## config.mk

```make
export PLATFORM = asap7
export DESIGN_NAME = fpu_req_arbiter_flat
export DESIGN_NICKNAME = d
export VERILOG_FILES = /design/src/rtl/fpu_pkg.sv /design/src/rtl/fpu_req_arbiter_if.sv /design/src/rtl/rr_arbiter.sv /design/src/rtl/fpu_req_arbiter.sv /design/src/flat_wrapper.sv
export SDC_FILE = /design/constraint.sdc
export NUM_CORES = 1
export LEC_CHECK = 0
export BUFFER_PORTS_ARGS = -buffer_cell BUFx2_ASAP7_75t_R
export CAP_MARGIN = 20
export CORE_AREA = 1 1 13.3 13.5
export CORNER = BC
export DETAILED_ROUTE_END_ITERATION = 10
export DIE_AREA = 0 0 14.3 14.5
export HOLD_SLACK_MARGIN = 15.0
export PLACE_DENSITY = 0.65
export SLEW_MARGIN = 20
export SYNTH_ARGS = -nofsm -noshare
export SYNTH_HDL_FRONTEND = slang
export SYNTH_SLANG_ARGS = --single-unit
```

## constraint.sdc

```tcl
# times in ps, capacitances in fF
create_clock -name clk -period 560 [get_ports clk]
set_input_delay 112 -clock clk [delete_from_list [all_inputs] [get_ports clk]]
set_output_delay 112 -clock clk [all_outputs]
set_load 1 [all_outputs]
```

## src/rtl/fpu_pkg.sv

```systemverilog
// Shared types for the FPU request arbiter: opcodes, FSM states and tag-pipe entry.
// Latency: n/a (types only).
// Backpressure: n/a.
package fpu_pkg;

  localparam int OP_W     = 3;
  // Tag entries are sized for the largest supported requester count (8).
  localparam int MAX_ID_W = 3;

  typedef enum logic [OP_W-1:0] {
    ADD = 3'd0,
    SUB = 3'd1,
    MUL = 3'd2,
    DIV = 3'd3
  } fpu_op_e;

  typedef enum logic [1:0] {
    RUN,
    DRAIN,
    QUIESCED
  } arb_state_e;

  typedef struct packed {
    logic                valid;
    logic [MAX_ID_W-1:0] id;
  } tag_t;

endpackage

```

## src/rtl/fpu_req_arbiter_if.sv

```systemverilog
// Bundle of requester, FPU, response and quiesce signals around the FPU arbiter.
// Latency: n/a (wiring only).
// Backpressure: req_ready per requester; FPU and response paths have none.
// Modports: master = arbiter side, slave = requesters/FPU/power-controller side.
interface fpu_req_arbiter_if
  import fpu_pkg::*;
#(
  parameter int NUM_REQ = 4,
  parameter int DATA_W  = 32,
  parameter int ID_W    = $clog2(NUM_REQ)
) ();

  logic [NUM_REQ-1:0]        req_valid;
  logic [NUM_REQ-1:0]        req_ready;
  logic [NUM_REQ*OP_W-1:0]   req_op;
  logic [NUM_REQ*DATA_W-1:0] req_a;
  logic [NUM_REQ*DATA_W-1:0] req_b;

  logic                      fpu_valid_in;
  logic [OP_W-1:0]           fpu_operation;
  logic [DATA_W-1:0]         fpu_operand_a;
  logic [DATA_W-1:0]         fpu_operand_b;
  logic [DATA_W-1:0]         fpu_result;
  logic                      fpu_valid_out;
  logic                      fpu_exception;

  logic                      rsp_valid;
  logic [ID_W-1:0]           rsp_id;
  logic [DATA_W-1:0]         rsp_result;
  logic                      rsp_exception;

  logic                      quiesce_req;
  logic                      quiesce_ack;
  logic                      tag_error;

  modport master (
    input  req_valid, req_op, req_a, req_b,
    input  fpu_result, fpu_valid_out, fpu_exception,
    input  quiesce_req,
    output req_ready,
    output fpu_valid_in, fpu_operation, fpu_operand_a, fpu_operand_b,
    output rsp_valid, rsp_id, rsp_result, rsp_exception,
    output quiesce_ack, tag_error
  );

  modport slave (
    output req_valid, req_op, req_a, req_b,
    output fpu_result, fpu_valid_out, fpu_exception,
    output quiesce_req,
    input  req_ready,
    input  fpu_valid_in, fpu_operation, fpu_operand_a, fpu_operand_b,
    input  rsp_valid, rsp_id, rsp_result, rsp_exception,
    input  quiesce_ack, tag_error
  );

endinterface

```

## src/rtl/rr_arbiter.sv

```systemverilog
// Round-robin picker: first set request at or above i_ptr, wrapping to index 0.
// Latency: combinational.
// Backpressure: none; o_any=0 when no request is set.
// Ports: i_req request vector, i_ptr search start, o_gnt one-hot grant, o_idx encoded winner, o_any.
module rr_arbiter #(
  parameter int N     = 4,
  parameter int IDX_W = $clog2(N)
) (
  input  logic [N-1:0]     i_req,
  input  logic [IDX_W-1:0] i_ptr,
  output logic [N-1:0]     o_gnt,
  output logic [IDX_W-1:0] o_idx,
  output logic             o_any
);

  // Two ascending passes: the upper segment [ptr, N) first, then the wrapped
  // segment [0, ptr). The first hit in that order is the winner.
  always_comb begin
    o_gnt = '0;
    o_idx = '0;
    o_any = 1'b0;
    for (int j = 0; j < N; j++) begin
      if (!o_any && i_req[j] && (IDX_W'(j) >= i_ptr)) begin
        o_any    = 1'b1;
        o_gnt[j] = 1'b1;
        o_idx    = IDX_W'(j);
      end
    end
    for (int j = 0; j < N; j++) begin
      if (!o_any && i_req[j] && (IDX_W'(j) < i_ptr)) begin
        o_any    = 1'b1;
        o_gnt[j] = 1'b1;
        o_idx    = IDX_W'(j);
      end
    end
  end

endmodule

```

## src/rtl/fpu_req_arbiter.sv

```systemverilog
// Shares one pipelined FPU among NUM_REQ requesters (round-robin), tags each issue
//   with its requester ID and returns results with that ID; quiesce drains in-flight work.
// Latency: grant/issue combinational, response = FPU_LATENCY cycles after issue, no added regs.
// Backpressure: req_ready one-hot or zero; responses cannot be stalled.
// Ports: clk, rst_n (sync, active-low), bus (fpu_req_arbiter_if.master).
// Optional: FPU_ARB_PRIO_EN gives requester 0 strict priority over the round-robin.
module fpu_req_arbiter
  import fpu_pkg::*;
#(
  parameter int NUM_REQ     = 4,
  parameter int DATA_W      = 32,
  parameter int FPU_LATENCY = 2,
  parameter int ID_W        = $clog2(NUM_REQ)
) (
  input  logic              clk,
  input  logic              rst_n,
  fpu_req_arbiter_if.master bus
);

  localparam int OUT_W = $clog2(FPU_LATENCY + 1);

  arb_state_e         r_state;
  arb_state_e         w_state_nxt;
  logic [ID_W-1:0]    r_rr_ptr;
  tag_t               r_tag [FPU_LATENCY];
  logic [OUT_W-1:0]   r_outstanding;
  logic [OUT_W-1:0]   w_out_nxt;
  logic               r_tag_error;

  logic [NUM_REQ-1:0] w_rr_gnt;
  logic [ID_W-1:0]    w_rr_idx;
  logic               w_rr_any;
  logic               w_prio;
  logic [NUM_REQ-1:0] w_win_gnt;
  logic [ID_W-1:0]    w_win_idx;
  logic               w_issue;
  logic [OP_W-1:0]    w_op;
  logic [DATA_W-1:0]  w_a;
  logic [DATA_W-1:0]  w_b;
  tag_t               w_tail;
  logic               w_id_bad;
  logic               w_set_err;

  rr_arbiter #(
    .N     (NUM_REQ),
    .IDX_W (ID_W)
  ) u_rr (
    .i_req (bus.req_valid),
    .i_ptr (r_rr_ptr),
    .o_gnt (w_rr_gnt),
    .o_idx (w_rr_idx),
    .o_any (w_rr_any)
  );

`ifdef FPU_ARB_PRIO_EN
  assign w_prio = bus.req_valid[0];
`else
  assign w_prio = 1'b0;
`endif

  assign w_win_gnt = w_prio ? NUM_REQ'(1) : w_rr_gnt;
  assign w_win_idx = w_prio ? '0 : w_rr_idx;
  // A priority hit implies w_rr_any, so the round-robin "any" covers both modes.
  assign w_issue   = (r_state == RUN) && w_rr_any;

  // Operand isolation: the FPU inputs stay at zero unless something is issued.
  always_comb begin
    w_op = '0;
    w_a  = '0;
    w_b  = '0;
    for (int i = 0; i < NUM_REQ; i++) begin
      if (w_issue && w_win_gnt[i]) begin
        w_op = bus.req_op[i*OP_W +: OP_W];
        w_a  = bus.req_a[i*DATA_W +: DATA_W];
        w_b  = bus.req_b[i*DATA_W +: DATA_W];
      end
    end
  end

  assign bus.req_ready     = w_issue ? w_win_gnt : '0;
  assign bus.fpu_valid_in  = w_issue;
  assign bus.fpu_operation = w_op;
  assign bus.fpu_operand_a = w_a;
  assign bus.fpu_operand_b = w_b;

  assign w_tail            = r_tag[FPU_LATENCY-1];
  assign bus.rsp_valid     = bus.fpu_valid_out;
  assign bus.rsp_id        = w_tail.id[ID_W-1:0];
  assign bus.rsp_result    = bus.fpu_result;
  assign bus.rsp_exception = bus.fpu_exception;
  assign bus.quiesce_ack   = (r_state == QUIESCED);
  assign bus.tag_error     = r_tag_error;

  // Tail valid and FPU valid must agree every cycle: either side alone is an
  // orphan result or a dropped one. An out-of-range ID is also a corrupted tag.
  assign w_id_bad  = w_tail.valid && (int'(w_tail.id) >= NUM_REQ);
  assign w_set_err = (bus.fpu_valid_out != w_tail.valid) || w_id_bad;

  always_comb begin
    w_out_nxt = r_outstanding;
    if (w_issue && !w_tail.valid) begin
      w_out_nxt = r_outstanding + 1'b1;
    end else if (!w_issue && w_tail.valid) begin
      w_out_nxt = r_outstanding - 1'b1;
    end
  end

  // DRAIN looks at the post-retire count so the last retiring result and the
  // move to QUIESCED happen in the same cycle.
  always_comb begin
    w_state_nxt = r_state;
    unique case (r_state)
      RUN:      if (bus.quiesce_req) w_state_nxt = DRAIN;
      DRAIN: begin
        if (!bus.quiesce_req)        w_state_nxt = RUN;
        else if (w_out_nxt == '0)    w_state_nxt = QUIESCED;
      end
      QUIESCED: if (!bus.quiesce_req) w_state_nxt = RUN;
      default:                       w_state_nxt = RUN;
    endcase
  end

  always_ff @(posedge clk) begin
    if (!rst_n) begin
      r_state       <= RUN;
      r_rr_ptr      <= '0;
      r_outstanding <= '0;
      r_tag_error   <= 1'b0;
      for (int k = 0; k < FPU_LATENCY; k++) begin
        r_tag[k] <= '0;
      end
    end else begin
      r_state       <= w_state_nxt;
      r_outstanding <= w_out_nxt;
      // Priority grants to requester 0 leave the rotation untouched.
      if (w_issue && !w_prio) begin
        r_rr_ptr <= (w_rr_idx == ID_W'(NUM_REQ-1)) ? '0 : w_rr_idx + 1'b1;
      end
      r_tag[0] <= '{valid: w_issue, id: MAX_ID_W'(w_win_idx)};
      for (int k = 1; k < FPU_LATENCY; k++) begin
        r_tag[k] <= r_tag[k-1];
      end
      if (w_set_err) begin
        r_tag_error <= 1'b1;
      end
    end
  end

endmodule

```

## src/flat_wrapper.sv

```systemverilog
// flat-port wrapper written by rule: the top's interface ports become plain ports
module fpu_req_arbiter_flat import fpu_pkg::*;
#(
  parameter int NUM_REQ     = 4,
  parameter int DATA_W      = 32,
  parameter int FPU_LATENCY = 2,
  parameter int ID_W        = $clog2(NUM_REQ)
)
  (clk, rst_n, bus_req_valid, bus_req_op, bus_req_a, bus_req_b, bus_fpu_result, bus_fpu_valid_out, bus_fpu_exception, bus_quiesce_req, bus_req_ready, bus_fpu_valid_in, bus_fpu_operation, bus_fpu_operand_a, bus_fpu_operand_b, bus_rsp_valid, bus_rsp_id, bus_rsp_result, bus_rsp_exception, bus_quiesce_ack, bus_tag_error);
  fpu_req_arbiter_if #(.NUM_REQ(NUM_REQ), .DATA_W(DATA_W), .ID_W(ID_W)) bus_i ();
  input  logic clk;
  input  logic rst_n;
  input wire logic [$bits(bus_i.req_valid)-1:0] bus_req_valid;
  input wire logic [$bits(bus_i.req_op)-1:0] bus_req_op;
  input wire logic [$bits(bus_i.req_a)-1:0] bus_req_a;
  input wire logic [$bits(bus_i.req_b)-1:0] bus_req_b;
  input wire logic [$bits(bus_i.fpu_result)-1:0] bus_fpu_result;
  input wire logic [$bits(bus_i.fpu_valid_out)-1:0] bus_fpu_valid_out;
  input wire logic [$bits(bus_i.fpu_exception)-1:0] bus_fpu_exception;
  input wire logic [$bits(bus_i.quiesce_req)-1:0] bus_quiesce_req;
  output wire logic [$bits(bus_i.req_ready)-1:0] bus_req_ready;
  output wire logic [$bits(bus_i.fpu_valid_in)-1:0] bus_fpu_valid_in;
  output wire logic [$bits(bus_i.fpu_operation)-1:0] bus_fpu_operation;
  output wire logic [$bits(bus_i.fpu_operand_a)-1:0] bus_fpu_operand_a;
  output wire logic [$bits(bus_i.fpu_operand_b)-1:0] bus_fpu_operand_b;
  output wire logic [$bits(bus_i.rsp_valid)-1:0] bus_rsp_valid;
  output wire logic [$bits(bus_i.rsp_id)-1:0] bus_rsp_id;
  output wire logic [$bits(bus_i.rsp_result)-1:0] bus_rsp_result;
  output wire logic [$bits(bus_i.rsp_exception)-1:0] bus_rsp_exception;
  output wire logic [$bits(bus_i.quiesce_ack)-1:0] bus_quiesce_ack;
  output wire logic [$bits(bus_i.tag_error)-1:0] bus_tag_error;
  assign bus_i.req_valid = bus_req_valid;
  assign bus_i.req_op = bus_req_op;
  assign bus_i.req_a = bus_req_a;
  assign bus_i.req_b = bus_req_b;
  assign bus_i.fpu_result = bus_fpu_result;
  assign bus_i.fpu_valid_out = bus_fpu_valid_out;
  assign bus_i.fpu_exception = bus_fpu_exception;
  assign bus_i.quiesce_req = bus_quiesce_req;
  assign bus_req_ready = bus_i.req_ready;
  assign bus_fpu_valid_in = bus_i.fpu_valid_in;
  assign bus_fpu_operation = bus_i.fpu_operation;
  assign bus_fpu_operand_a = bus_i.fpu_operand_a;
  assign bus_fpu_operand_b = bus_i.fpu_operand_b;
  assign bus_rsp_valid = bus_i.rsp_valid;
  assign bus_rsp_id = bus_i.rsp_id;
  assign bus_rsp_result = bus_i.rsp_result;
  assign bus_rsp_exception = bus_i.rsp_exception;
  assign bus_quiesce_ack = bus_i.quiesce_ack;
  assign bus_tag_error = bus_i.tag_error;
  fpu_req_arbiter #(.NUM_REQ(NUM_REQ), .DATA_W(DATA_W), .FPU_LATENCY(FPU_LATENCY), .ID_W(ID_W)) u_core (.clk(clk), .rst_n(rst_n), .bus(bus_i));
endmodule
```

# Yosys cells after proc, flatten, opt, wreduce, memory -nomap -nowiden
# Memories as Yosys holds them, arrays and structs flattened.
# Index checks and enable logic that the tools add are counted.
classes:
  n_addsub: 3
  order_cmp: 7
  n_eq_ne: 7
  muxes: 44
  bitwise_logic: 2
  reduce_logical: 32
ops:
  columns: ["cell", "count"]
  rows:
  - ["$mux W32", 8]
  - ["$mux W2", 12]
  - ["$logic_and A1 B1 Y1", 20]
  - ["$mux W1", 16]
  - ["$mux W3", 4]
  - ["$mux W4", 3]
  - ["$logic_not A1 Y1", 8]
  - ["$pmux W2 S3", 1]
  - ["$add A2 B1 Y2 const B", 2]
  - ["$eq A2 B2 Y1 const B", 2]
  - ["$ge A1 B2 Y1 const A", 2]
  - ["$logic_not A2 Y1", 2]
  - ["$lt A1 B2 Y1 const A", 2]
  - ["$ne A2 B2 Y1 const B", 2]
  - ["$ge A3 B3 Y1 const B", 1]
  - ["$ne A3 B2 Y1 const B", 1]
  - ["$reduce_and A3 Y1", 1]
  - ["$eq A2 B1 Y1 const B", 1]
  - ["$ge A2 B2 Y1 const A", 1]
  - ["$lt A2 B2 Y1 const A", 1]
  - ["$or A1 B1 Y1", 2]
  - ["$sub A2 B1 Y2 const B", 1]
  - ["$logic_or A1 B1 Y1", 1]
  - ["$ne A1 B1 Y1", 1]
word_totals:
  ff_bits: 7
  ramBits: 8
  in_bits: 309
  out_inout_bits: 110
  memories: 1
mem_list:
  columns: ["memory", "words", "width", "rd", "rd_clocked_by_memory_dff", "wr", "line_no", "rtl"]
  rows:
  - ["u_core.r_tag", 2, 4, 2, 0, 2, "fpu_req_arbiter.sv:25", "tag_t r_tag [FPU_LATENCY];"]

# Depth between registers and ports, before layout
# Gate-level depths: netlist of run 1.
logic_depth:
  depth_word: 35
  depth_mapped: 7

# Hierarchy
# From an unflattened synthesis of run 1, not the netlist that was laid out.
unflattened:
  cells_unflattened: 303
  area_unflattened_um2: 38.127
by_module_without_submodules:
  columns: ["mod", "instances", "cells_per_inst", "area_each_um2", "seq_area_each_um2"]
  rows:
  - ["fpu_req_arbiter", 1, 274, 35.007, 3.791]
  - ["rr_arbiter", 1, 29, 3.120, 0.000]

# Least setup slack after synthesis of run 1
# OpenSTA, ideal clock, no wires.
synth_timing:
  path_kind: "input -> output"
  start: "input port bus_req_valid[2]"
  end: "output port bus_fpu_operand_a[14]"
  t_arrival_ps: 230.1
  path_slack_ps: 217.9
  stages: 6
  path_buffers: 2
  path_cell_list: "BUFx6f > AOI21x1 > OA211x2 > BUFx2 > AO32x1 > AO222x2"
synth_via:
  elab_chain_len: 24
  elab_cells_between_ends: 32
synth_rtl:
  columns: ["item", "line_no", "rtl"]
  rows:
  - ["start: declaration", "flat_wrapper.sv:13", "input wire logic [$bits(bus_i.req_valid)-1:0] bus_req_valid;"]
  - ["$logic_and A1 B1 Y1 (2 in series)", "rr_arbiter.sv:23", "if (!o_any && i_req[j] && (IDX_W'(j) >= i_ptr)) begin"]
  - ["$mux W1", "rr_arbiter.sv:23", null]
  - ["$logic_not A1 Y1", "rr_arbiter.sv:23", null]
  - ["$logic_and A1 B1 Y1", "rr_arbiter.sv:23", null]
  - ["$mux W1", "rr_arbiter.sv:23", null]
  - ["$logic_not A1 Y1", "rr_arbiter.sv:30", "if (!o_any && i_req[j] && (IDX_W'(j) < i_ptr)) begin"]
  - ["$logic_and A1 B1 Y1 (2 in series)", "rr_arbiter.sv:30", null]
  - ["$mux W1", "rr_arbiter.sv:30", null]
  - ["[... 3 more ...]", null, null]
  - ["$mux W1", "rr_arbiter.sv:30", null]
  - ["$logic_not A1 Y1", "rr_arbiter.sv:30", null]
  - ["$logic_and A1 B1 Y1 (2 in series)", "rr_arbiter.sv:30", null]
  - ["$mux W1", "rr_arbiter.sv:30", null]
  - ["$logic_and A1 B1 Y1", "fpu_req_arbiter.sv:64", "assign w_issue = (r_state == RUN) && w_rr_any;"]
  - ["$logic_and A1 B1 Y1", "fpu_req_arbiter.sv:72", "if (w_issue && w_win_gnt[i]) begin"]
  - ["$mux W32 (3 in series)", "fpu_req_arbiter.sv:72", null]
  - ["$mux W32 *", "fpu_req_arbiter.sv:72", null]
  - ["end: declaration", "flat_wrapper.sv:24", "output wire logic [$bits(bus_i.fpu_operand_a)-1:0] bus_fpu_operand_a;"]
# Mark *: on every way between the ends. The rest lies on a longest branch, timed or not.

# Worst setup path after layout of run 1
layout_timing:
  start: "input port bus_req_valid[2]"
  end: "output port bus_fpu_operand_b[28]"
layout_via:
  elab_chain_len: 24
  elab_cells_between_ends: 32
layout_rtl:
  columns: ["item", "line_no", "rtl"]
  rows:
  - ["$logic_and A1 B1 Y1 (2 in series)", "rr_arbiter.sv:23", null]
  - ["$mux W1", "rr_arbiter.sv:23", null]
  - ["$logic_not A1 Y1", "rr_arbiter.sv:23", null]
  - ["$logic_and A1 B1 Y1", "rr_arbiter.sv:23", null]
  - ["$mux W1", "rr_arbiter.sv:23", null]
  - ["$logic_not A1 Y1", "rr_arbiter.sv:30", null]
  - ["$logic_and A1 B1 Y1 (2 in series)", "rr_arbiter.sv:30", null]
  - ["$mux W1", "rr_arbiter.sv:30", null]
  - ["[... 3 more ...]", null, null]
  - ["$mux W1", "rr_arbiter.sv:30", null]
  - ["$logic_not A1 Y1", "rr_arbiter.sv:30", null]
  - ["$logic_and A1 B1 Y1 (2 in series)", "rr_arbiter.sv:30", null]
  - ["$mux W1", "rr_arbiter.sv:30", null]
  - ["$logic_and A1 B1 Y1", "fpu_req_arbiter.sv:64", null]
  - ["$logic_and A1 B1 Y1", "fpu_req_arbiter.sv:72", null]
  - ["$mux W32 (3 in series)", "fpu_req_arbiter.sv:72", null]
  - ["$mux W32 *", "fpu_req_arbiter.sv:72", null]
  - ["end: declaration", "flat_wrapper.sv:25", "output wire logic [$bits(bus_i.fpu_operand_b)-1:0] bus_fpu_operand_b;"]
# Marks and branches as above.

==> flow_summary.html, run 1 <==
<table>
<tr><th>Metric</th><th>Value</th></tr>
<tr><th colspan="2">Outcome</th></tr>
<tr><td>Status</td><td>finished clean</td></tr>
<tr><th colspan="2">Global routing</th></tr>
<tr><td>Number of global-route vias before repair</td><td>4,980</td></tr>
<tr><td>Overflow left after global routing</td><td>0</td></tr>
<tr><td>Maximum number of pins on one net before global-route repair</td><td>69</td></tr>
<tr><td>Overall fraction of global-route tracks in use</td><td>0.104</td></tr>
<tr><td>First-pass GRT wire length</td><td>2760 um</td></tr>
<tr><th colspan="2">Timing</th></tr>
<tr><td>Number of failing setup endpoints in the final timing report</td><td>0</td></tr>
<tr><td>F_max</td><td>2.17 GHz</td></tr>
<tr><td>Worst relative slew slack</td><td>0.415</td></tr>
<tr><td>Worst-case clock skew</td><td>1.04 ps</td></tr>
<tr><td>Final cycle utilization of the critical path</td><td>0.822</td></tr>
<tr><td>Number of slew-limit violations in the final report</td><td>0</td></tr>
<tr><td>Shortest period the worst path allows</td><td>460 ps</td></tr>
<tr><td>Slew at the pin closest to its max-slew limit</td><td>187 ps</td></tr>
<tr><td>Worst Slack Setup Final</td><td>99.7 ps</td></tr>
<tr><td>Setup repair after global routing missed its margin</td><td>no</td></tr>
<tr><td>Final hold violation count</td><td>0</td></tr>
<tr><td>Final setup TNS</td><td>0 ps</td></tr>
<tr><th colspan="2">Power</th></tr>
<tr><td>Power density over the cells</td><td>5290 mW/mm2</td></tr>
<tr><td>Peak VDD IR</td><td>0.00123 V</td></tr>
<tr><td>Cell leakage power</td><td>31.7 nW</td></tr>
<tr><td>Final total power</td><td>0.308 mW</td></tr>
<tr><th colspan="2">CTS</th></tr>
<tr><td>Root cell of the clock tree</td><td>BUFx4</td></tr>
<tr><td>Num Clock Sinks</td><td>13</td></tr>
<tr><td>Number of H-tree branching levels</td><td>1</td></tr>
<tr><td>Clock latency on the worst-skew pair</td><td>36 ps</td></tr>
<tr><td>Clk slew on worst S/H paths</td><td>12 ps</td></tr>
<tr><td>Maximum buffer depth of the clock tree</td><td>2</td></tr>
<tr><td>TritonCTS clock tree</td><td>built</td></tr>
<tr><td>Number of buffers created by CTS</td><td>3</td></tr>
<tr><td>Number of gates given a new drive strength after cts</td><td>0</td></tr>
<tr><td>Number of buffers inserted for hold repair after clock tree synthesis</td><td>0</td></tr>
<tr><td>Buffer count from post-CTS setup fixing</td><td>0</td></tr>
<tr><th colspan="2">Drt</th></tr>
<tr><td>Detailed-routing iteration count for the pre-antenna-repair pass</td><td>5</td></tr>
<tr><td>Vias after detailed routing</td><td>5,320</td></tr>
<tr><td>Iter 0 DRT Violations</td><td>208</td></tr>
<tr><td>Antenna violation net count after detailed routing</td><td>0</td></tr>
<tr><td>Wire length per cell</td><td>2.93 um</td></tr>
<tr><td>Number of vias per cell after detailed routing</td><td>8.07</td></tr>
<tr><td>DR DRC count</td><td>0</td></tr>
<tr><td>Total Routed Length</td><td>1930 um</td></tr>
<tr><th colspan="2">Floorplanning</th></tr>
<tr><td>Floorplan die area</td><td>207 um2</td></tr>
<tr><td>Top-level port count</td><td>419</td></tr>
<tr><td>Initial core utilization</td><td>0.236</td></tr>
<tr><td>Die Y-Extent</td><td>14.5 um</td></tr>
<tr><td>Die outline width</td><td>14.3 um</td></tr>
<tr><td>Std-Cell Rows</td><td>46</td></tr>
<tr><td>Placeable core area</td><td>152 um2</td></tr>
<tr><th colspan="2">Logic synthesis</th></tr>
<tr><td>Synthesized-area fraction occupied by ao, oa, aoi and oai cells</td><td>0.618</td></tr>
<tr><td>Netlist Area Pre-Place</td><td>36.0 um2</td></tr>
<tr><td>Post-synthesis register bit count</td><td>13</td></tr>
<tr><td>Adder and majority cell fraction of the synthesized area</td><td>0</td></tr>
<tr><td>Syn Nets</td><td>596</td></tr>
<tr><td>Post-synthesis average cell area</td><td>0.125 um2</td></tr>
<tr><td>Share of synthesized flip-flops with an asynchronous set or reset</td><td>0</td></tr>
<tr><td>Number of distinct library cells after synthesis</td><td>27</td></tr>
<tr><td>Syn Inst Count</td><td>287</td></tr>
<tr><td>Number of warnings reported in the yosys synthesis log</td><td>1</td></tr>
<tr><td>Sequential cell area fraction in the yosys report</td><td>0.105</td></tr>
<tr><td>Dominant combinational cell family by area after synthesis</td><td>compound AO/OA/AOI/OAI gates</td></tr>
<tr><td>Most used flip-flop cell after synthesis</td><td>DFFHQNx1</td></tr>
<tr><td>Synthesized-area fraction occupied by and/or/nand/nor cells</td><td>0.0523</td></tr>
<tr><td>XOR/XNOR share of the synthesized area</td><td>0.0186</td></tr>
<tr><th colspan="2">Critical path</th></tr>
<tr><td>CP Buf/Inv Count</td><td>2</td></tr>
<tr><td>Critical Setup Path Class</td><td>in -&gt; out</td></tr>
<tr><td>Data arrival time of the critical path</td><td>348 ps</td></tr>
<tr><td>Startpoint type of the worst setup path</td><td>input port</td></tr>
<tr><td>Cells along the critical path</td><td>BUFx2 &gt; NOR2x1 &gt; OA21x2 &gt; OA211x2 &gt; AO222x2 &gt; BUFx2</td></tr>
<tr><td>CP max FO</td><td>68</td></tr>
<tr><td>Depth of the worst register-to-register path</td><td>4</td></tr>
<tr><td>Reg2Reg Launch Point</td><td>u_core.r_rr_ptr[1]</td></tr>
<tr><td>Terminus of the critical flop-to-flop path</td><td>u_core.r_rr_ptr[1]</td></tr>
<tr><td>Critical Path RT</td><td>448 ps</td></tr>
<tr><td>Top cell family by delay on the critical path</td><td>compound AO/OA/AOI/OAI gates</td></tr>
<tr><td>Most frequent CP cell</td><td>BUFx2</td></tr>
<tr><td>CP peak stage delay</td><td>74 ps</td></tr>
<tr><td>Sort of element at the end of the critical path</td><td>primary output</td></tr>
<tr><td>Logic depth of the worst path, buffers included</td><td>6</td></tr>
<tr><td>R2R Setup Slk</td><td>321 ps</td></tr>
<tr><td>Slowest cell on crit path</td><td>OA211x2</td></tr>
<tr><th colspan="2">Layout</th></tr>
<tr><td>Number of antenna repair diodes</td><td>0</td></tr>
<tr><td>Final design utilization</td><td>0.382</td></tr>
<tr><td>Post-layout net count</td><td>877</td></tr>
<tr><td>Area growth, synth to finish</td><td>61.8%</td></tr>
<tr><td>Fraction of final layout cells with drive strength greater than 1</td><td>0.799</td></tr>
<tr><td>Number of fill cells</td><td>708</td></tr>
<tr><th colspan="2">Hold path</th></tr>
<tr><td>Min-Delay Path Class</td><td>reg -&gt; reg</td></tr>
<tr><td>Endpoint, Worst Hold</td><td>u_core.r_state[0]</td></tr>
<tr><td>Hold_sp</td><td>u_core.r_state[1]</td></tr>
<tr><td>Worst hold path cell count</td><td>1</td></tr>
<tr><th colspan="2">Placement</th></tr>
<tr><td>Placer congestion estimate</td><td>0.610</td></tr>
<tr><td>Port buffer count</td><td>352</td></tr>
<tr><td>Setup Slack @ Placement</td><td>109 ps</td></tr>
<tr><td>Half-perimeter wire length after detailed placement</td><td>1540 um</td></tr>
<tr><th colspan="2">Run</th></tr>
<tr><td>Maximum capacitance violations</td><td>0</td></tr>
</table>
worst max-delay path by stage:
stage / startpoint / end / slack, ps
6_report: bus_req_valid[2] / bus_fpu_operand_b[28] / 100
2_1_floorplan: bus_req_valid[2] / bus_fpu_operand_a[14] / 218
4_1_cts: bus_req_valid[2] / bus_fpu_operand_b[0] / 109
3_5_place_dp: bus_req_valid[2] / bus_fpu_operand_b[0] / 109
3_3_place_gp: bus_req_valid[2] / bus_fpu_operand_b[0] / 112
5_1_grt: bus_req_valid[2] / bus_fpu_operand_b[0] / 96
flip-flops by register name, summed over array words and instances, names as in the netlist:
signal                flops
u_core.bus.tag_error      1
u_core.r_outstanding      2
u_core.r_rr_ptr           2
u_core.r_state            2
u_core.r_tag              6
placed cells by master, fill, tap and decap left out:
cell | netlist | final
OAI22x1 | 1 | 1
NOR2x1 | 5 | 5
XNOR2x1 | 2 | 2
OAI21x1 | 1 | 1
OA21x2 | 7 | 7
OR4x1 | 1 | 1
AND2x2 | 9 | 9
DFFHQNx1 | 13 | 13
AO21x1 | 3 | 3
INVx2 | 2 | 2
AO22x1 | 17 | 17
XNOR2x2 | 2 | 2
INVx1 | 11 | 11
BUFx4 | 0 | 3
AND4x1 | 2 | 2
OA211x2 | 5 | 5
OR3x1 | 1 | 1
AOI21x1 | 4 | 4
AO222x2 | 67 | 67
BUFx3 | 9 | 4
AO32x1 | 50 | 50
NAND2x1 | 1 | 1
OA22x2 | 1 | 1
AND3x1 | 2 | 2
BUFx2 | 62 | 353
cell families after synthesis:
group | after synthesis
xor+xnor | 4
flops | 13
simple gates | 21
buf+inv | 93
compound gates | 156
stage by stage:
| stage | area, um2 | cells | hold slack, ps |
|---|---|---|---|
| after floorplan | 36.0 | 287 | 37.4 |
| after global placement | 57.9 | 655 | 38.5 |
| after detailed placement | 57.9 | 655 | 39.9 |
| after CTS | 58.2 | 659 | 40.2 |
| after global routing | 58.2 | 659 | 41.1 |
| final | 58.2 | 659 | 39.7 |
cells in the mapped netlist, types with 3 or more instances:
library cell  instances  share of area
AOI21x1               4          0.013
OA211x2               5          0.016
AND2x2                9          0.022
BUFx2                62           0.13
AO32x1               50           0.16
AO222x2              67           0.33
AO21x1                3         0.0073
NOR2x1                5          0.012
AO22x1               17          0.062
BUFx3                 9          0.022
OA21x2                7          0.020
INVx1                11          0.013
BUFx6f                6          0.024
DFFHQNx1             13           0.11
per-layer routing:
layer	track usage	vias up	routed length, um
M4	0.0673	262	366
M7	0	-	0
M1	-	1813	-
M2	0.208	2515	592
M3	0.172	710	719
M5	0.0650	18	239
M6	0.00794	2	12
power breakdown:
part | total (mW) | internal [mW] | switching (mW)
clock | 0.0261 | 0.0151 | 0.0110
sequential | 0.0455 | 0.0417 | 0.00386
combinational | 0.236 | 0.140 | 0.0967
total | 0.308 | 0.196 | 0.112
area by class of cell:
type | count | area, um2 | share of cell area
multi-input cells | 181 | 24.8 | 0.425
flip-flops and latches | 13 | 3.79 | 0.0651
well taps | 92 | 2.68 | 0.0461
clock buffers | 4 | 0.379 | 0.00651
inverters | 13 | 0.598 | 0.0103
repair buffers | 356 | 26.0 | 0.447
worst reg2reg max path: cells and delay by family (launching register included):
kind / cells / stage delay [ps]
compound gates: 3 / 107
flops: 1 / 58
simple gates: 1 / 67
Note: power is estimated with default switching activity, not from simulation.
==> run 2: changes to the inputs <==
--- a/config.mk
+++ b/config.mk
@@ -5,14 +5,16 @@
 export SDC_FILE = /design/constraint.sdc
 export NUM_CORES = 1
 export LEC_CHECK = 0
+export ABC_AREA = 1
 export BUFFER_PORTS_ARGS = -buffer_cell BUFx2_ASAP7_75t_R
 export CAP_MARGIN = 20
-export CORE_AREA = 1 1 13.3 13.5
+export CORE_ASPECT_RATIO = 0.5
+export CORE_MARGIN = 1
+export CORE_UTILIZATION = 32
 export CORNER = BC
 export DETAILED_ROUTE_END_ITERATION = 10
-export DIE_AREA = 0 0 14.3 14.5
 export HOLD_SLACK_MARGIN = 15.0
-export PLACE_DENSITY = 0.65
+export PLACE_DENSITY = 0.79
 export SLEW_MARGIN = 20
 export SYNTH_ARGS = -nofsm -noshare
 export SYNTH_HDL_FRONTEND = slang
==> constraint.sdc (replaced) <==
# times in ps, capacitances in fF
create_clock -name clk -period 422 [get_ports clk]
set_input_delay 84.4 -clock clk [delete_from_list [all_inputs] [get_ports clk]]
set_output_delay 84.4 -clock clk [all_outputs]
set_load 1 [all_outputs]
==> run 2 against run 1 <==
Net effect:
- global-route usage increased by 1.2 points
- worst setup slack got worse by 82 ps
- clock skew up 0.66 ps
- total power increased by 41%
- cell count grew 22%
- die area is 8.8% lower
- count of clock-buffer cells in the layout unchanged
- via count increased by 5.2%
- register-to-register slack worse by 150 ps
- critical path type unchanged
- largest power group unchanged
==> flow_summary.html, run 2 <==
<table>
<tr><th>Metric</th><th>Value</th></tr>
<tr><th colspan="2">Outcome</th></tr>
<tr><td>Status</td><td>finished clean (unchanged)</td></tr>
<tr><th colspan="2">Power</th></tr>
<tr><td>Switching part of the total</td><td>0.366 (was 0.362)</td></tr>
<tr><td>Int Power</td><td>0.275 mW (was 0.196 mW)</td></tr>
<tr><td>Peak VDD IR</td><td>0.00181 V (was 0.00123 V)</td></tr>
<tr><td>Cell leakage power</td><td>46.5 nW (was 31.7 nW)</td></tr>
<tr><td>Reg power frac</td><td>0.136 (was 0.148)</td></tr>
<tr><td>Gate power share</td><td>0.782 (was 0.767)</td></tr>
<tr><td>Clock power frac</td><td>0.082 (was 0.085)</td></tr>
<tr><td>Power density over the cells</td><td>6450 mW/mm2 (was 5290 mW/mm2)</td></tr>
<tr><td>Switching pwr</td><td>0.159 mW (was 0.112 mW)</td></tr>
<tr><th colspan="2">Drt</th></tr>
<tr><td>Routed M3 length</td><td>675 um (was 719 um)</td></tr>
<tr><td>Iter 0 DRT Violations</td><td>108 (was 208)</td></tr>
<tr><td>Vias after detailed routing</td><td>5,594 (was 5,320)</td></tr>
<tr><td>Detailed-routing iteration count for the pre-antenna-repair pass</td><td>2 (was 5)</td></tr>
<tr><td>M2 layer wirelength in the final routing</td><td>587 um (was 592 um)</td></tr>
<tr><td>DR DRC count</td><td>0 (unchanged)</td></tr>
<tr><td>Number of vias per cell after detailed routing</td><td>6.94 (was 8.07)</td></tr>
<tr><td>Total length of routed M4 wires</td><td>291 um (was 366 um)</td></tr>
<tr><td>Antenna violation net count after detailed routing</td><td>0 (unchanged)</td></tr>
<tr><td>Total Routed Length</td><td>1950 um (was 1930 um)</td></tr>
<tr><td>Wire length per cell</td><td>2.42 um (was 2.93 um)</td></tr>
<tr><th colspan="2">CTS</th></tr>
<tr><td>Buffer count from post-CTS setup fixing</td><td>0 (unchanged)</td></tr>
<tr><td>TritonCTS clock tree</td><td>built (unchanged)</td></tr>
<tr><td>Number of buffers inserted for hold repair after clock tree synthesis</td><td>0 (unchanged)</td></tr>
<tr><td>Number of H-tree branching levels</td><td>1 (unchanged)</td></tr>
<tr><td>Clk slew on worst S/H paths</td><td>13 ps (was 12 ps)</td></tr>
<tr><td>Clock latency on the worst-skew pair</td><td>37 ps (was 36 ps)</td></tr>
<tr><td>Maximum buffer depth of the clock tree</td><td>2 (unchanged)</td></tr>
<tr><td>Number of gates given a new drive strength after cts</td><td>0 (unchanged)</td></tr>
<tr><td>Number of buffers created by CTS</td><td>3 (unchanged)</td></tr>
<tr><td>Root cell of the clock tree</td><td>BUFx4 (unchanged)</td></tr>
<tr><td>Num Clock Sinks</td><td>13 (unchanged)</td></tr>
<tr><th colspan="2">Layout</th></tr>
<tr><td>Number of flip-flops under the largest register name</td><td>6 (unchanged)</td></tr>
<tr><td>Post-layout net count</td><td>1,056 (was 877)</td></tr>
<tr><td>Register with the highest flop count</td><td>u_core.r_tag (unchanged)</td></tr>
<tr><td>Most frequent standard cell in the layout excluding fill and tap cells</td><td>BUFx2 (unchanged)</td></tr>
<tr><td>Most used cells in the layout excluding fill and tap cells</td><td>BUFx2 (353), AND2x2 (82), AO21x1 (67) (was BUFx2 (353), AO222x2 (67), AO32x1 (50))</td></tr>
<tr><td>Number of fill cells</td><td>735 (was 708)</td></tr>
<tr><td>Fraction of final layout cells with drive strength greater than 1</td><td>0.674 (was 0.799)</td></tr>
<tr><td>Number of antenna repair diodes</td><td>0 (unchanged)</td></tr>
<tr><td>Area growth, synth to finish</td><td>54.6% (was 61.8%)</td></tr>
<tr><td>Final cell count without fillers</td><td>806 (was 659)</td></tr>
<tr><th colspan="2">Logic synthesis</th></tr>
<tr><td>Syn Nets</td><td>753 (was 596)</td></tr>
<tr><td>Post-synthesis register bit count</td><td>13 (unchanged)</td></tr>
<tr><td>Largest area contributor in the netlist</td><td>AND2x2 (was AO222x2)</td></tr>
<tr><td>Number of warnings reported in the yosys synthesis log</td><td>1 (unchanged)</td></tr>
<tr><td>Netlist Area Pre-Place</td><td>43.4 um2 (was 36.0 um2)</td></tr>
<tr><td>Cell with the most instances after synthesis</td><td>AND2x2 (was AO222x2)</td></tr>
<tr><td>Most used flip-flop cell after synthesis</td><td>DFFHQNx1 (unchanged)</td></tr>
<tr><td>Number of distinct library cells after synthesis</td><td>26 (was 27)</td></tr>
<tr><td>Top cell type's share of synthesized area</td><td>0.165 (was 0.326)</td></tr>
<tr><td>Cell types occupying the most area after synthesis</td><td>AND2x2 (17%), AO22x1 (14%), AO21x1 (13%), BUFx2 (8.7%), DFFHQNx1 (8.7%) (was AO222x2 (33%), AO32x1 (16%), BUFx2 (13%), DFFHQNx1 (11%), AO22x1 (6.2%))</td></tr>
<tr><td>Share of synthesized flip-flops with an asynchronous set or reset</td><td>0 (unchanged)</td></tr>
<tr><td>Synth top cells by count</td><td>AND2x2 (82), AO21x1 (67), BUFx2 (52) (was AO222x2 (67), BUFx2 (62), AO32x1 (50))</td></tr>
<tr><td>Post-synthesis average cell area</td><td>0.0979 um2 (was 0.125 um2)</td></tr>
<tr><td>Syn Inst Count</td><td>444 (was 287)</td></tr>
<tr><td>Sequential cell area fraction in the yosys report</td><td>0.0872 (was 0.105)</td></tr>
<tr><th colspan="2">Timing</th></tr>
<tr><td>Worst-case clock skew</td><td>1.70 ps (was 1.04 ps)</td></tr>
<tr><td>Slew at the pin closest to its max-slew limit</td><td>80.2 ps (was 187 ps)</td></tr>
<tr><td>Worst relative slew slack</td><td>0.749 (was 0.415)</td></tr>
<tr><td>Final hold violation count</td><td>0 (unchanged)</td></tr>
<tr><td>Final setup TNS</td><td>0 ps (unchanged)</td></tr>
<tr><td>F_max</td><td>2.47 GHz</td></tr>
<tr><td>Number of failing setup endpoints in the final timing report</td><td>0 (unchanged)</td></tr>
<tr><td>Setup repair after global routing missed its margin</td><td>no (unchanged)</td></tr>
<tr><td>Final cycle utilization of the critical path</td><td>0.959</td></tr>
<tr><td>Number of slew-limit violations in the final report</td><td>0 (unchanged)</td></tr>
<tr><td>Shortest period the worst path allows</td><td>405 ps</td></tr>
<tr><th colspan="2">Critical path</th></tr>
<tr><td>CP max FO</td><td>31 (was 68)</td></tr>
<tr><td>Sort of element at the end of the critical path</td><td>primary output (unchanged)</td></tr>
<tr><td>Critical Path RT</td><td>338 ps (was 448 ps)</td></tr>
<tr><td>Critical Setup Path Class</td><td>in -&gt; out (unchanged)</td></tr>
<tr><td>Data arrival time of the critical path</td><td>320 ps (was 348 ps)</td></tr>
<tr><td>Startpoint type of the worst setup path</td><td>input port (unchanged)</td></tr>
<tr><th colspan="2">Placement</th></tr>
<tr><td>Number of placed cells counting well taps</td><td>802 (was 655)</td></tr>
<tr><td>Half-perimeter wire length after detailed placement</td><td>1700 um (was 1540 um)</td></tr>
<tr><td>Port buffer count</td><td>352 (unchanged)</td></tr>
<tr><td>Placer congestion estimate</td><td>0.650 (was 0.610)</td></tr>
<tr><th colspan="2">Floorplanning</th></tr>
<tr><td>Top-level port count</td><td>419 (unchanged)</td></tr>
<tr><td>Die Y-Extent</td><td>10.2 um (was 14.5 um)</td></tr>
<tr><td>Std-Cell Rows</td><td>30 (was 46)</td></tr>
<tr><td>Floorplan die area</td><td>189 um2 (was 207 um2)</td></tr>
<tr><td>Placeable core area</td><td>133 um2 (was 152 um2)</td></tr>
<tr><td>Die outline width</td><td>18.5 um (was 14.3 um)</td></tr>
<tr><td>Initial core utilization</td><td>0.327 (was 0.236)</td></tr>
<tr><th colspan="2">Global routing</th></tr>
<tr><td>Overall fraction of global-route tracks in use</td><td>0.116 (was 0.104)</td></tr>
<tr><td>Overflow left after global routing</td><td>0 (unchanged)</td></tr>
<tr><td>First-pass GRT wire length</td><td>2770 um (was 2760 um)</td></tr>
<tr><td>Maximum number of pins on one net before global-route repair</td><td>42 (was 69)</td></tr>
<tr><td>Number of global-route vias before repair</td><td>5,391 (was 4,980)</td></tr>
<tr><th colspan="2">Run</th></tr>
<tr><td>Maximum capacitance violations</td><td>0 (unchanged)</td></tr>
<tr><th colspan="2">Hold path</th></tr>
<tr><td>Min-Delay Path Class</td><td>reg -&gt; reg (unchanged)</td></tr>
</table>
run 2: cell types whose count changed in the layout (fill, tap and decap cells not counted), moves of 8 or more:
cell / previous run / this run
AND2x2: 9 / 82
AO222x2: 67 / 0
AO21x1: 3 / 67
AO32x1: 50 / 0
OR2x2: 0 / 43
AND3x1: 2 / 34
AO22x1: 17 / 46
OR3x1: 1 / 24
NAND2x1: 1 / 10
INVx1: 11 / 19
NOR2x1: 5 / 13
run 2: kinds of logic after synthesis:
kind of cell	synth area share
and+or+nand+nor	0.449
AOI/OAI and AO/OA	0.311
buffers and inverters	0.142
DFF	0.0872
xor gates and xnor gates	0.0111
run 2: layout make-up:
| cell class | instances | area, um2 | area share |
|---|---|---|---|
| sequential | 13 | 3.79 | 0.0564 |
| tap | 60 | 1.75 | 0.0261 |
| inverter | 20 | 0.889 | 0.0132 |
| multi-input combinational | 346 | 33.5 | 0.499 |
| timing repair buffer | 363 | 26.9 | 0.400 |
| clock buffer | 4 | 0.379 | 0.00564 |
run 2: per-stage QoR:
stage | instance area (um2) | worst slack, ps | total power [mW] | utilization | hold WS, ps
CTS | 67.2 | 24.3 | 0.434 | 0.505 | 34.1
detailed placement | 66.8 | 24.7 | 0.398 | 0.502 | 33.0
global route | 67.2 | 10.2 | 0.450 | 0.505 | 34.5
floorplan | 43.4 | 81.0 | 0.275 | - | 32.8
finish | 67.2 | 17.2 | 0.433 | 0.505 | 33.7
global placement | 66.8 | 31.5 | 0.396 | 0.502 | 33.2
run 2: power groups by stage:
| stage | Sequential [mW] | Clock [mW] | Combinational, mW |
|---|---|---|---|
| after CTS | 0.0590 | 0.0357 | 0.339 |
| after floorplan | 0.0598 | 0 | 0.215 |
| after detailed placement | 0.0603 | 0 | 0.338 |
| after global routing | 0.0592 | 0.0373 | 0.353 |
| after global placement | 0.0602 | 0 | 0.336 |
| final | 0.0590 | 0.0354 | 0.339 |
run 2: routing by layer:
metal	share of wire	global-route usage
M2	0.30	0.231
M4	0.15	0.0565
M6	0.0067	0.00833
M3	0.35	0.181
M5	0.20	0.107
M7	0	0
run 2: path summary, 6_finish.rpt:
check	start	endpoint	slack, ps	depth (start not counted)
hold / removal	u_core.r_tag[0][0]	u_core.r_tag[0][4]	34	1
setup / recovery	bus_req_valid[2]	bus_fpu_operand_b[4]	17	12
hold reg to reg	u_core.r_tag[0][0]	u_core.r_tag[0][4]	34	1
setup reg to reg	u_core.r_rr_ptr[0]	u_core.r_state[0]	171	12
run 2: worst max-delay path, cell delays in order:
cell,delay (ps)
BUFx2,17
OAI21x1,10
OAI21x1,20
NOR2x2,14
NAND3x1,9
OAI21x1,32
NOR2x2,15
BUFx3,27
AND2x2,28
AO21x1,16
OR2x2,16
BUFx2,13
==> run 3: changes to the inputs <==
--- a/config.mk
+++ b/config.mk
@@ -5,16 +5,13 @@
 export SDC_FILE = /design/constraint.sdc
 export NUM_CORES = 1
 export LEC_CHECK = 0
-export ABC_AREA = 1
 export BUFFER_PORTS_ARGS = -buffer_cell BUFx2_ASAP7_75t_R
 export CAP_MARGIN = 20
-export CORE_ASPECT_RATIO = 0.5
-export CORE_MARGIN = 1
-export CORE_UTILIZATION = 32
+export CORE_AREA = 0.5 0.5 14.1 14.3
 export CORNER = BC
 export DETAILED_ROUTE_END_ITERATION = 10
+export DIE_AREA = 0 0 14.6 14.8
 export HOLD_SLACK_MARGIN = 15.0
-export PLACE_DENSITY = 0.79
 export SLEW_MARGIN = 20
 export SYNTH_ARGS = -nofsm -noshare
 export SYNTH_HDL_FRONTEND = slang
==> run 3 against run 2 <==
Net effect:
- cell count shrank 17%
- first-iteration DRC count shrank 8.3%
- final area decreased by 12%
- sequential cell count unchanged
- critical path depth decreased by 4
- largest cell class is now non-clock buffers
==> flow_summary.html, run 3 (same netlist as run 1, synthesis figures left out) <==
<table>
<tr><th>Metric</th><th>Value</th></tr>
<tr><th colspan="2">CTS</th></tr>
<tr><td>TritonCTS clock tree</td><td>built (unchanged)</td></tr>
<tr><td>Number of gates given a new drive strength after cts</td><td>0 (unchanged)</td></tr>
<tr><td>Num Clock Sinks</td><td>13 (unchanged)</td></tr>
<tr><td>Clk slew on worst S/H paths</td><td>13 ps (about the same)</td></tr>
<tr><td>Buffer count from post-CTS setup fixing</td><td>0 (unchanged)</td></tr>
<tr><td>Maximum buffer depth of the clock tree</td><td>2 (unchanged)</td></tr>
<tr><td>Clock latency on the worst-skew pair</td><td>36 ps (was 37 ps)</td></tr>
<tr><td>Number of buffers created by CTS</td><td>3 (unchanged)</td></tr>
<tr><td>Root cell of the clock tree</td><td>BUFx4 (unchanged)</td></tr>
<tr><td>Number of buffers inserted for hold repair after clock tree synthesis</td><td>0 (unchanged)</td></tr>
<tr><td>Number of H-tree branching levels</td><td>1 (unchanged)</td></tr>
<tr><th colspan="2">Outcome</th></tr>
<tr><td>Status</td><td>finished clean (unchanged)</td></tr>
<tr><th colspan="2">Drt</th></tr>
<tr><td>Detailed-routing iteration count for the pre-antenna-repair pass</td><td>4 (was 2)</td></tr>
<tr><td>Routed M3 length</td><td>756 um (was 675 um)</td></tr>
<tr><td>DR DRC count</td><td>0 (unchanged)</td></tr>
<tr><td>Vias after detailed routing</td><td>5,237 (was 5,594)</td></tr>
<tr><td>Number of vias per cell after detailed routing</td><td>7.82 (was 6.94)</td></tr>
<tr><td>Antenna violation net count after detailed routing</td><td>0 (unchanged)</td></tr>
<tr><td>Total Routed Length</td><td>1790 um (was 1950 um)</td></tr>
<tr><td>Total length of routed M4 wires</td><td>316 um (was 291 um)</td></tr>
<tr><td>M2 layer wirelength in the final routing</td><td>564 um (was 587 um)</td></tr>
<tr><td>Iter 0 DRT Violations</td><td>99 (was 108)</td></tr>
<tr><td>Wire length per cell</td><td>2.68 um (was 2.42 um)</td></tr>
<tr><th colspan="2">Placement</th></tr>
<tr><td>Port buffer count</td><td>352 (unchanged)</td></tr>
<tr><td>Setup Slack @ Placement</td><td>50.5 ps (was 24.7 ps)</td></tr>
<tr><td>Placer congestion estimate</td><td>0.599 (was 0.650)</td></tr>
<tr><td>Half-perimeter wire length after detailed placement</td><td>1410 um (was 1700 um)</td></tr>
<tr><th colspan="2">Floorplanning</th></tr>
<tr><td>Std-Cell Rows</td><td>50 (was 30)</td></tr>
<tr><td>Die Y-Extent</td><td>14.8 um (was 10.2 um)</td></tr>
<tr><td>Top-level port count</td><td>419 (unchanged)</td></tr>
<tr><td>Floorplan die area</td><td>216 um2 (was 189 um2)</td></tr>
<tr><td>Initial core utilization</td><td>0.197 (was 0.327)</td></tr>
<tr><td>Placeable core area</td><td>183 um2 (was 133 um2)</td></tr>
<tr><td>Die outline width</td><td>14.6 um (was 18.5 um)</td></tr>
<tr><th colspan="2">Critical path</th></tr>
<tr><td>Sort of element at the end of the critical path</td><td>primary output (unchanged)</td></tr>
<tr><td>End of the critical path</td><td>bus_fpu_operand_a[7] (was bus_fpu_operand_b[4])</td></tr>
<tr><td>Data arrival time of the critical path</td><td>291 ps (was 320 ps)</td></tr>
<tr><td>CP max FO</td><td>52 (was 31)</td></tr>
<tr><td>Terminus of the critical flop-to-flop path</td><td>u_core.r_outstanding[0] (was u_core.r_state[0])</td></tr>
<tr><td>Depth of the worst register-to-register path</td><td>6 (was 12)</td></tr>
<tr><td>Reg2Reg Launch Point</td><td>u_core.r_state[1] (was u_core.r_rr_ptr[0])</td></tr>
<tr><td>Critical Path RT</td><td>338 ps (about the same)</td></tr>
<tr><td>Critical Setup Path Class</td><td>in -&gt; out (unchanged)</td></tr>
<tr><td>Startpoint type of the worst setup path</td><td>input port (unchanged)</td></tr>
<tr><td>R2R Setup Slk</td><td>189 ps (was 171 ps)</td></tr>
<tr><td>CP startpoint</td><td>bus_req_valid[0] (was bus_req_valid[2])</td></tr>
<tr><th colspan="2">Layout</th></tr>
<tr><td>Area growth, synth to finish</td><td>63.4% (was 54.6%)</td></tr>
<tr><td>Register with the highest flop count</td><td>u_core.r_tag (unchanged)</td></tr>
<tr><td>Number of antenna repair diodes</td><td>0 (unchanged)</td></tr>
<tr><td>Number of fill cells</td><td>838 (was 735)</td></tr>
<tr><td>Post-layout net count</td><td>880 (was 1,056)</td></tr>
<tr><td>Final design utilization</td><td>0.321 (was 0.505)</td></tr>
<tr><td>Number of flip-flops under the largest register name</td><td>6 (unchanged)</td></tr>
<tr><td>Most frequent standard cell in the layout excluding fill and tap cells</td><td>BUFx2 (unchanged)</td></tr>
<tr><td>Fraction of final layout cells with drive strength greater than 1</td><td>0.800 (was 0.674)</td></tr>
<tr><td>Most used cells in the layout excluding fill and tap cells</td><td>BUFx2 (353), AO222x2 (67), AO32x1 (50) (was BUFx2 (353), AND2x2 (82), AO21x1 (67))</td></tr>
<tr><th colspan="2">Timing</th></tr>
<tr><td>Final hold violation count</td><td>0 (unchanged)</td></tr>
<tr><td>Worst Slack Setup Final</td><td>46.9 ps (was 17.2 ps)</td></tr>
<tr><td>Number of failing setup endpoints in the final timing report</td><td>0 (unchanged)</td></tr>
<tr><td>Final setup TNS</td><td>0 ps (unchanged)</td></tr>
<tr><td>Number of slew-limit violations in the final report</td><td>0 (unchanged)</td></tr>
<tr><td>Setup repair after global routing missed its margin</td><td>no (unchanged)</td></tr>
<tr><td>Final cycle utilization of the critical path</td><td>0.889 (was 0.959)</td></tr>
<tr><td>Worst relative slew slack</td><td>0.620 (was 0.749)</td></tr>
<tr><td>Slew at the pin closest to its max-slew limit</td><td>122 ps (was 80.2 ps)</td></tr>
<tr><td>Shortest period the worst path allows</td><td>375 ps (was 405 ps)</td></tr>
<tr><td>F_max</td><td>2.67 GHz (was 2.47 GHz)</td></tr>
<tr><td>Worst-case clock skew</td><td>1.18 ps (was 1.70 ps)</td></tr>
<tr><th colspan="2">Power</th></tr>
<tr><td>Cell leakage power</td><td>31.9 nW (was 46.5 nW)</td></tr>
<tr><td>Power density over the cells</td><td>6950 mW/mm2 (was 6450 mW/mm2)</td></tr>
<tr><td>Peak VDD IR</td><td>0.00138 V (was 0.00181 V)</td></tr>
<tr><th colspan="2">Global routing</th></tr>
<tr><td>First-pass GRT wire length</td><td>2510 um (was 2770 um)</td></tr>
<tr><td>Maximum number of pins on one net before global-route repair</td><td>53 (was 42)</td></tr>
<tr><td>Overall fraction of global-route tracks in use</td><td>0.0910 (was 0.116)</td></tr>
<tr><td>Overflow left after global routing</td><td>0 (unchanged)</td></tr>
<tr><td>Number of global-route vias before repair</td><td>5,057 (was 5,391)</td></tr>
<tr><th colspan="2">Hold path</th></tr>
<tr><td>Min-Delay Path Class</td><td>reg -&gt; reg (unchanged)</td></tr>
<tr><th colspan="2">Run</th></tr>
<tr><td>Maximum capacitance violations</td><td>0 (unchanged)</td></tr>
</table>
-- run 3: changes by cell type in the layout (fill, tap and decap cells not counted), sizes merged, moves of 32 or more --
cell   change
AO222     +67
AO21      -64
OR2       -43
AND2      -73
AO32      +50
AND3      -32
-- run 3: worst min path at each step --
stage / start / endpoint / depth (start not counted)
2_1_floorplan: u_core.r_state[1] / u_core.r_state[0] / 1
3_3_place_gp: u_core.r_state[1] / u_core.r_state[0] / 1
3_5_place_dp: u_core.r_state[1] / u_core.r_state[0] / 1
4_1_cts: u_core.r_state[1] / u_core.r_state[0] / 1
5_1_grt: u_core.r_state[1] / u_core.r_state[0] / 1
6_report: u_core.r_state[1] / u_core.r_state[0] / 1
-- run 3: cell type report --
| class | instances | area (um2) | share of cell area |
|---|---|---|---|
| Timing Repair Buffer | 359 | 26.3 | 0.448 |
| Multi-Input combinational cell | 181 | 24.8 | 0.421 |
| Sequential cell | 13 | 3.79 | 0.0645 |
| Tap cell | 100 | 2.92 | 0.0496 |
| Inverter | 13 | 0.598 | 0.0102 |
| Clock buffer | 4 | 0.379 | 0.00645 |
-- run 3: stage by stage --
step,power [mW],hold WS (ps),cell area [um2],cells
floorplan,0.267,37.4,36.0,287
global placement,0.372,39.4,58.4,666
detailed placement,0.374,39.2,58.4,666
CTS,0.408,39.9,58.8,670
global route,0.422,40.9,58.8,670
finish,0.409,40.4,58.8,670
-- run 3: report_power, final --
part | switching, mW | internal [mW] | leakage [nW]
Clock | 0.0148 | 0.0200 | 0.272
Combinational | 0.128 | 0.185 | 29.6
Sequential | 0.00511 | 0.0553 | 2.09
Total | 0.148 | 0.260 | 31.9
-- run 3: routing by layer --
| layer | share of wire | GRT usage |
|---|---|---|
| M2 | 0.31 | 0.184 |
| M3 | 0.42 | 0.178 |
| M4 | 0.18 | 0.0430 |
| M5 | 0.081 | 0.0350 |
| M6 | 0.0061 | 0.00674 |
| M7 | 0 | 0 |
-- run 3: critical path, cell delays in order --
cell	delay, ps
BUFx2	18
NOR2x1	14
AOI21x1	13
OAI22x1	12
BUFx6f	24
AND3x1	55
AO222x2	44
BUFx2	15
